<file path="config.mk">
export PLATFORM = asap7
export DESIGN_NAME = sonar_ping_sequencer
export DESIGN_NICKNAME = d
export VERILOG_FILES = /design/src/rtl/sonar_pkg.sv /design/src/rtl/sonar_ping_sequencer_tick_gen.sv /design/src/rtl/sonar_ping_sequencer.sv
export SDC_FILE = /design/constraint.sdc
export NUM_CORES = 1
export LEC_CHECK = 0
export BUFFER_PORTS_ARGS = -buffer_cell BUFx4_ASAP7_75t_R
export CORE_UTILIZATION = 35
export CORNER = TC
export CTS_BUF_LIST = BUFx4_ASAP7_75t_R
export DETAILED_ROUTE_END_ITERATION = 8
export MAX_ROUTING_LAYER = M5
export PLACE_DENSITY = 0.65
export RECOVER_POWER = 100
export SLEW_MARGIN = 20
export SYNTH_ARGS = -nofsm -noshare
export SYNTH_HDL_FRONTEND = slang
export SYNTH_SLANG_ARGS = --single-unit
</file>
<file path="constraint.sdc">
# times in ps, capacitances in fF
create_clock -name clk -period 1250 [get_ports clk]
set_clock_uncertainty 10 [all_clocks]
set_input_delay 125 -clock clk [delete_from_list [all_inputs] [get_ports clk]]
set_output_delay 125 -clock clk [all_outputs]
set_load 1 [all_outputs]
</file>
<file path="src/rtl/sonar_pkg.sv">
// Shared types and constants for the sonar ping sequencer.
// The state enum is used by the top-level FSM; DW/CW are the default widths.
package sonar_pkg;

  localparam int DW_DEF  = 8;
  localparam int CW_DEF  = 12;
  localparam int MIN_DIV = 2;

  typedef enum logic [2:0] {
    PING_IDLE   = 3'd0,
    PING_TX     = 3'd1,
    PING_BLANK  = 3'd2,
    PING_LISTEN = 3'd3,
    PING_DONE   = 3'd4
  } ping_state_e;

endpackage

</file>
<file path="src/rtl/sonar_ping_sequencer_tick_gen.sv">
// Sample-rate strobe: divides clk by div_c, held at zero while clr is high.
// tick_next is the lookahead of tick so callers can build registered strobes aligned to tick.
module tick_gen
  import sonar_pkg::*;
#(
  parameter int DW = DW_DEF
) (
  input  logic          clk,
  input  logic          rst_n,
  input  logic          clr,
  input  logic [DW-1:0] div_c,
  output logic          tick,
  output logic          tick_next
);

  logic [DW-1:0] cnt_r;
  logic [DW-1:0] cnt_nxt_s;
  logic [DW-1:0] div_m1_s;
  logic          tick_r;

  assign div_m1_s  = div_c - DW'(1'b1);
  assign tick_next = (cnt_nxt_s == div_m1_s);
  assign tick      = tick_r;

  // next count: restart on clr, wrap at div_c-1
  always_comb begin
    cnt_nxt_s = cnt_r;
    if (clr) begin
      cnt_nxt_s = '0;
    end else if (cnt_r == div_m1_s) begin
      cnt_nxt_s = '0;
    end else begin
      cnt_nxt_s = cnt_r + DW'(1'b1);
    end
  end

  // count register and registered tick, high while the count sits at div_c-1
  always_ff @(posedge clk or negedge rst_n) begin
    if (!rst_n) begin
      cnt_r  <= '0;
      tick_r <= 1'b0;
    end else begin
      cnt_r  <= cnt_nxt_s;
      tick_r <= tick_next;
    end
  end

endmodule

</file>
<file path="src/rtl/sonar_ping_sequencer.sv">
// One sonar ping: TX burst, blanking, then a listen window that strobes PCM writes per tick.
// All outputs are registered from the next state so they line up with the state they describe.
module sonar_ping_sequencer
  import sonar_pkg::*;
#(
  parameter int DW = DW_DEF,
  parameter int CW = CW_DEF
) (
  input  logic          clk,
  input  logic          rst_n,
  input  logic          start,
  input  logic          abort,
  input  logic [DW-1:0] div_c,
  input  logic [CW-1:0] tx_len,
  input  logic [CW-1:0] blank_len,
  input  logic [CW-1:0] listen_len,
  output logic          busy,
  output logic          tx_en,
  output logic          listen_en,
  output logic          sample_we,
  output logic [CW-1:0] sample_idx,
  output logic          done,
  output logic          err_cfg
);

  ping_state_e   state_r, nxt_s, first_s;
  logic [DW-1:0] div_r;
  logic [CW-1:0] tx_len_r, blank_len_r, listen_len_r;
  logic [CW-1:0] phase_r, phase_nxt_s, len_s;
  logic          tick_s, tick_next_s, clr_s;
  logic          cfg_ok_s, accept_s, last_s;
  logic          busy_nxt_s, tx_nxt_s, listen_nxt_s, we_nxt_s, done_nxt_s, err_nxt_s;
  logic [CW-1:0] idx_nxt_s;
  logic          busy_r, tx_en_r, listen_en_r, sample_we_r, done_r, err_cfg_r;
  logic [CW-1:0] sample_idx_r;

  // Counter is pinned at zero in IDLE, so every ping starts with a fresh tick period.
  assign clr_s = (state_r == PING_IDLE);

  tick_gen #(.DW(DW)) u_tick_gen (
    .clk       (clk),
    .rst_n     (rst_n),
    .clr       (clr_s),
    .div_c     (div_r),
    .tick      (tick_s),
    .tick_next (tick_next_s)
  );

  assign cfg_ok_s = (div_c >= DW'(MIN_DIV)) && (listen_len != '0);
  assign accept_s = (state_r == PING_IDLE) && start && !abort && cfg_ok_s;
  assign last_s   = tick_s && (phase_r == len_s - CW'(1'b1));

  // length of the phase currently running
  always_comb begin
    len_s = '0;
    case (state_r)
      PING_TX:     len_s = tx_len_r;
      PING_BLANK:  len_s = blank_len_r;
      PING_LISTEN: len_s = listen_len_r;
      default:     len_s = '0;
    endcase
  end

  // first non-empty phase of a freshly accepted ping
  always_comb begin
    first_s = PING_LISTEN;
    if (tx_len != '0) begin
      first_s = PING_TX;
    end else if (blank_len != '0) begin
      first_s = PING_BLANK;
    end else begin
      first_s = PING_LISTEN;
    end
  end

  // next-state logic; abort overrides everything
  always_comb begin
    nxt_s = state_r;
    if (abort) begin
      nxt_s = PING_IDLE;
    end else begin
      case (state_r)
        PING_IDLE:   nxt_s = accept_s ? first_s : PING_IDLE;
        PING_TX:     nxt_s = last_s ? ((blank_len_r != '0) ? PING_BLANK : PING_LISTEN) : PING_TX;
        PING_BLANK:  nxt_s = last_s ? PING_LISTEN : PING_BLANK;
        PING_LISTEN: nxt_s = last_s ? PING_DONE : PING_LISTEN;
        PING_DONE:   nxt_s = PING_IDLE;
        default:     nxt_s = PING_IDLE;
      endcase
    end
  end

  // phase counter: ticks within the current phase, cleared between phases
  always_comb begin
    phase_nxt_s = phase_r;
    if (abort || (state_r == PING_IDLE) || (state_r == PING_DONE)) begin
      phase_nxt_s = '0;
    end else if (last_s) begin
      phase_nxt_s = '0;
    end else if (tick_s) begin
      phase_nxt_s = phase_r + CW'(1'b1);
    end else begin
      phase_nxt_s = phase_r;
    end
  end

  // Moore outputs decoded from the next state; the sample strobe uses the tick lookahead
  always_comb begin
    busy_nxt_s   = (nxt_s != PING_IDLE);
    tx_nxt_s     = (nxt_s == PING_TX);
    listen_nxt_s = (nxt_s == PING_LISTEN);
    done_nxt_s   = (nxt_s == PING_DONE);
    we_nxt_s     = (nxt_s == PING_LISTEN) && tick_next_s;
    err_nxt_s    = (state_r == PING_IDLE) && start && !abort && !cfg_ok_s;
    idx_nxt_s    = sample_idx_r;
    if (abort) begin
      idx_nxt_s = '0;
    end else if (we_nxt_s) begin
      idx_nxt_s = phase_nxt_s;
    end else begin
      idx_nxt_s = sample_idx_r;
    end
  end

  // state and phase registers
  always_ff @(posedge clk or negedge rst_n) begin
    if (!rst_n) begin
      state_r <= PING_IDLE;
      phase_r <= '0;
    end else begin
      state_r <= nxt_s;
      phase_r <= phase_nxt_s;
    end
  end

  // configuration captured only when a ping is accepted
  always_ff @(posedge clk or negedge rst_n) begin
    if (!rst_n) begin
      div_r        <= '0;
      tx_len_r     <= '0;
      blank_len_r  <= '0;
      listen_len_r <= '0;
    end else if (accept_s) begin
      div_r        <= div_c;
      tx_len_r     <= tx_len;
      blank_len_r  <= blank_len;
      listen_len_r <= listen_len;
    end
  end

  // output registers
  always_ff @(posedge clk or negedge rst_n) begin
    if (!rst_n) begin
      busy_r       <= 1'b0;
      tx_en_r      <= 1'b0;
      listen_en_r  <= 1'b0;
      sample_we_r  <= 1'b0;
      done_r       <= 1'b0;
      err_cfg_r    <= 1'b0;
      sample_idx_r <= '0;
    end else begin
      busy_r       <= busy_nxt_s;
      tx_en_r      <= tx_nxt_s;
      listen_en_r  <= listen_nxt_s;
      sample_we_r  <= we_nxt_s;
      done_r       <= done_nxt_s;
      err_cfg_r    <= err_nxt_s;
      sample_idx_r <= idx_nxt_s;
    end
  end

  assign busy       = busy_r;
  assign tx_en      = tx_en_r;
  assign listen_en  = listen_en_r;
  assign sample_we  = sample_we_r;
  assign sample_idx = sample_idx_r;
  assign done       = done_r;
  assign err_cfg    = err_cfg_r;

endmodule

</file>
==> results.env <==
RUN_STATUS='finished with violations'
FAILED_CHECKS='slew limit'
PLACEMENTROWS=55
CLOCKBUFFERDEPTH=2
AVGROUTEDWIREPERCELL_UM=2.038
CTS.SINK_COUNT=85
REG2REG_SLACK_PS=428
WORST_MAX_SLEW_PIN_SLEW_PS=382.7
TOP_LEVEL_PORTS=66
ANTENNADIODECOUNT=0
TOTALPOWERFINAL_mW=0.1770
DETAIL_ROUTE.DRC_VIOLATIONS=0
ROUTED_VIA_DENSITY=6.888
ROUTE.ANTENNA.REMAINING_NETS=0
CHIPWIDTH_UM=16.96
RELSLEWSLACK_PCT=-19.58
MIN_PERIOD_OVER_PERIOD_PCT=65.77
P_PER_AREA_nW_PER_UM2=1957
POST_SYNTH_AND_OR_NAND_NOR_AREA_FRACTION_PCT=24.96
DIEAREA_UM2=287.6
MAX_CAP_VIOL_COUNT=0
SETUP_VIOL=0
POWER.SHARE.SWITCHING_PCT=37.55
CLKTRANSATPATHREGS_PS=27
YS.FLOP_TYPE='DFFASRHQNx1'
WORST-PATH-MAX-FANOUT=23
NUMBER_OF_DRC_MARKERS_AFTER_THE_INITIAL_DETAILED_ROUTE_ITERATION=161
SYNTH_TOP_AREA_SHARE_PCT=41.14
REPORT.FINAL.HOLD_VIOL_COUNT=0
SYNTHESIS.AREA_UM2=78.32
NETLIST-CELL-TYPE-COUNT=45
FINALNETCOUNT=728
ASYNCSETRESETFLOPFRACSYNTH_PCT=100.0
ENDPOINT_KIND='register'
CRITICAL_PATH_REQUIRED_PS=1289
SETUP_BUFS_POST_CTS=0
FIN_TNS_SETUP_PS=0
POWER_REPORT.INTERNAL_TOTAL_mW=0.1105
CTS_TREE='built'
LAYOUT_MIN_CYCLE_TIME_PS=822.1
GRT_REMAINING_OVERFLOW=0
N_FILL_CELL=1078
DRT_PASS1_ITERATIONS=4
SYNTH_COMPOUND_AREA_SHARE_PCT=19.79
SYNTH_LARGEST_AREA_CELL='DFFASRHQNx1'
DRT_WL_TOTAL_MM=1.620
CORE_AREA_UM2=221.3
SETUP.WORST_PATH.CLASS='reg -> reg'
GRT_FIRST_PASS_WIRELENGTH_MM=2.561
SYNTHTOPCELLSBYAREA='DFFASRHQNx1 41%, NOR2x1 6.8%, AO21x1 5.8%'
YOSYS.AREA_SHARE.XOR_XNOR_PCT=7.427
SEQ_AREA_FRAC_SYNTH_PCT=41.14
DESTINATION_OF_THE_CRITICAL_TIMING_PATH='sample_idx[4]'
DIEHEIGHT_UM=16.96
SYNTH_COMB_AREA_LEADER='simple AND/OR/NAND/NOR gates'
FMAX_MHz=1216
CTS_RESIZED=0
CLOCK_LATENCY_PS=66
SLEW_VIOLATIONS=86
NET-SWITCHING-POWER_mW=0.06647
SYNTH_ADDER_AREA_SHARE_PCT=0
WORST_SETUP_PATH_START_KIND='register'
SYNTHESIS.AREA_PER_INSTANCE_UM2=0.1429
GPL_CONGESTION=0.6575
ROUTE.VIAS.TOTAL=5476
R2R-START='state_r[1]'
POST_ROUTE_CELLS_DRIVE_ABOVE_1_SHARE_PCT=27.45
HPWL_AFTER_DETAILED_PLACEMENT_MM=1.258
POWER.SHARE.COMBINATIONAL_PCT=31.7
AREA.GROWTH.SYNTH_TO_FINAL_PCT=15.49
CRIT_START='state_r[1]'
CTS_BUFFERS=9
WORST_R2R_ENDPOINT='sample_idx[4]'
SEQUENTIALPOWERSHARE_PCT=42.6
GRT_UTIL_ALL_LAYERS_PCT=9.017
PLACEMENT.IO_BUFFERS=65
STATIC-LEAKAGE-POWER_nW=64.87
RR_WORST_DEPTH=11
SYNTH-WARNING-COUNT=1
VDD_DROP_MAX_uV=595.2
WORST-ENDPOINT-ARRIVAL_PS=861
INITIAL_UTILIZATION_PCT=35.39
GRT_MAX_DEGREE=86
CTSHTREEMAXLEVEL=3
POSTCTSHOLDBUFS=0
GRT_PASS1_VIAS=5219
CLKPWRFRAC_PCT=25.7
SETUP_REPAIR_AFTER_GLOBAL_ROUTING_MISSED_ITS_MARGIN='no'
WORSTHOLDPATHTYPE='in -> reg'
CTS-ROOT-BUF='BUFx4'
SYN_INST=548
YS_SEQ_ELEMENTS=85
routing by layer:
| layer | global-route usage, % | vias up | routed length, um | share of wire, % |
|---|---|---|---|---|
| M7 | - | - | 0 | 0 |
| M1 | - | 2092 | - | - |
| M5 | 2.037 | 0 | 49 | 3.0 |
| M4 | 2.324 | 50 | 132 | 8.1 |
| M6 | - | 0 | 0 | 0 |
| M2 | 16.17 | 3031 | 664 | 41 |
| M3 | 13.47 | 303 | 773 | 48 |
cell usage after synthesis (3+ instances only):
| cell | number |
|---|---|
| DFFASRHQNx1 | 85 |
| NOR2x1 | 61 |
| AO21x1 | 52 |
| INVx1 | 52 |
| NAND2x1 | 29 |
| AND3x1 | 28 |
| OR3x1 | 23 |
| OA211x2 | 19 |
| BUFx2 | 18 |
| XNOR2x2 | 18 |
| XOR2x2 | 15 |
| OAI21x1 | 14 |
| OR4x1 | 14 |
| OA21x2 | 12 |
| AO21x2 | 10 |
| AND2x2 | 9 |
| OR5x1 | 9 |
| AND4x1 | 8 |
| AO33x2 | 6 |
| AOI21x1 | 6 |
| NAND3x1 | 6 |
| AND5x1 | 5 |
| BUFx6f | 5 |
| OR2x2 | 5 |
| AO32x1 | 4 |
| AO211x2 | 3 |
| AOI211x1 | 3 |
| AOI221x1 | 3 |
| BUFx8 | 3 |
| XNOR2x1 | 3 |
power groups by stage:
stage               clock network [mW]  logic (mW)  registers (mW)
global route                    0.0489      0.0587          0.0762
floorplan                            0      0.0506          0.0733
detailed placement                   0      0.0559          0.0771
finish                          0.0454      0.0562          0.0754
CTS                             0.0465      0.0561          0.0754
global placement                     0      0.0552          0.0771
cell families (layout without fill, tap and decap cells):
family | Yosys count | in the layout
and+or+nand+nor | 206 | 206
AOI/OAI and AO/OA | 138 | 138
other | 1 | 85
buffers and inverters | 82 | 135
DFF | 85 | 85
xor gates and xnor gates | 36 | 36
area by class of cell:
class	count	area, um2	area share, %
multi-input cells	380	40.79	45.10
tie cells	85	3.718	4.110
flip-flops and latches	85	32.22	35.62
clock buffers	10	1.021	1.128
inverters	53	2.318	2.563
repair buffers	66	6.678	7.382
well taps	110	3.208	3.546
clock inverters	6	0.4957	0.5480
cell usage in the layout (no fill, tap or decap), types with 2 or more instances in the layout:
cell type and count:
OAI21x1 14, NAND3x1 6, AOI21x1 6, OR5x1 9, BUFx2 2, AO21x1 52, AND2x2 9, NOR2x1 61
INVx1 53, AND4x1 9, DFFASRHQNx1 85, AOI221x1 3, AO32x1 4, AO211x2 3, OA21x2 12, OA211x2 19
NAND2x1 30, INVx4 3, OR4x1 14, AOI211x1 3, AND5x1 5, OA22x2 2, AO33x2 6, OR2x2 5
AND3x1 28, AO21x2 10, OR2x4 2, XOR2x2 15, BUFx4 74, XNOR2x1 3, XNOR2x2 18, TIEHIx1 85
NOR3x1 2, INVx2 2, OR3x1 23
how the worst min path moves through the flow:
| stage | cells past startpoint | startpoint | endpoint |
|---|---|---|---|
| after floorplan | 2 | tx_len_r[0] | tx_len_r[0] |
| after CTS | 2 | abort | listen_en |
| after global routing | 2 | abort | listen_en |
| after global placement | 2 | listen_len_r[11] | listen_len_r[11] |
| final | 2 | abort | listen_en |
| after detailed placement | 2 | listen_len_r[9] | listen_len_r[9] |
state kept, by name, indices dropped and copies added, names as in the netlist, 2 cells and up:
register,flops
listen_len_r,12
state_r,2
blank_len_r,12
u_tick_gen.cnt_r,8
div_r,8
tx_len_r,12
sample_idx,12
phase_r,12
worst max-delay path: stages (launching register included):
cell	delay (ps)
DFFASRHQNx1	142
INVx1	105
AND2x2	56
AO33x2	54
OR4x1	61
OR3x1	38
XNOR2x2	27
AND5x1	40
NAND2x1	50
AOI221x1	99
NOR2x1	74
AO21x2	38
per-stage QoR:
| stage | setup WS (ps) | instances | hold WS (ps) | cell area (um2) | utilization (%) |
|---|---|---|---|---|---|
| after floorplan | 692.1 | 632 | 64.03 | 82.00 | - |
| after global placement | 509.6 | 779 | 67.97 | 89.07 | 40.24 |
| after detailed placement | 492.9 | 779 | 68.74 | 89.07 | 40.24 |
| after CTS | 488.5 | 795 | 64.78 | 90.59 | 40.93 |
| after global routing | 399.6 | 795 | 63.06 | 90.45 | 40.87 |
| final | 427.9 | 795 | 67.04 | 90.45 | 40.87 |
(Power assumes the default switching activity.)
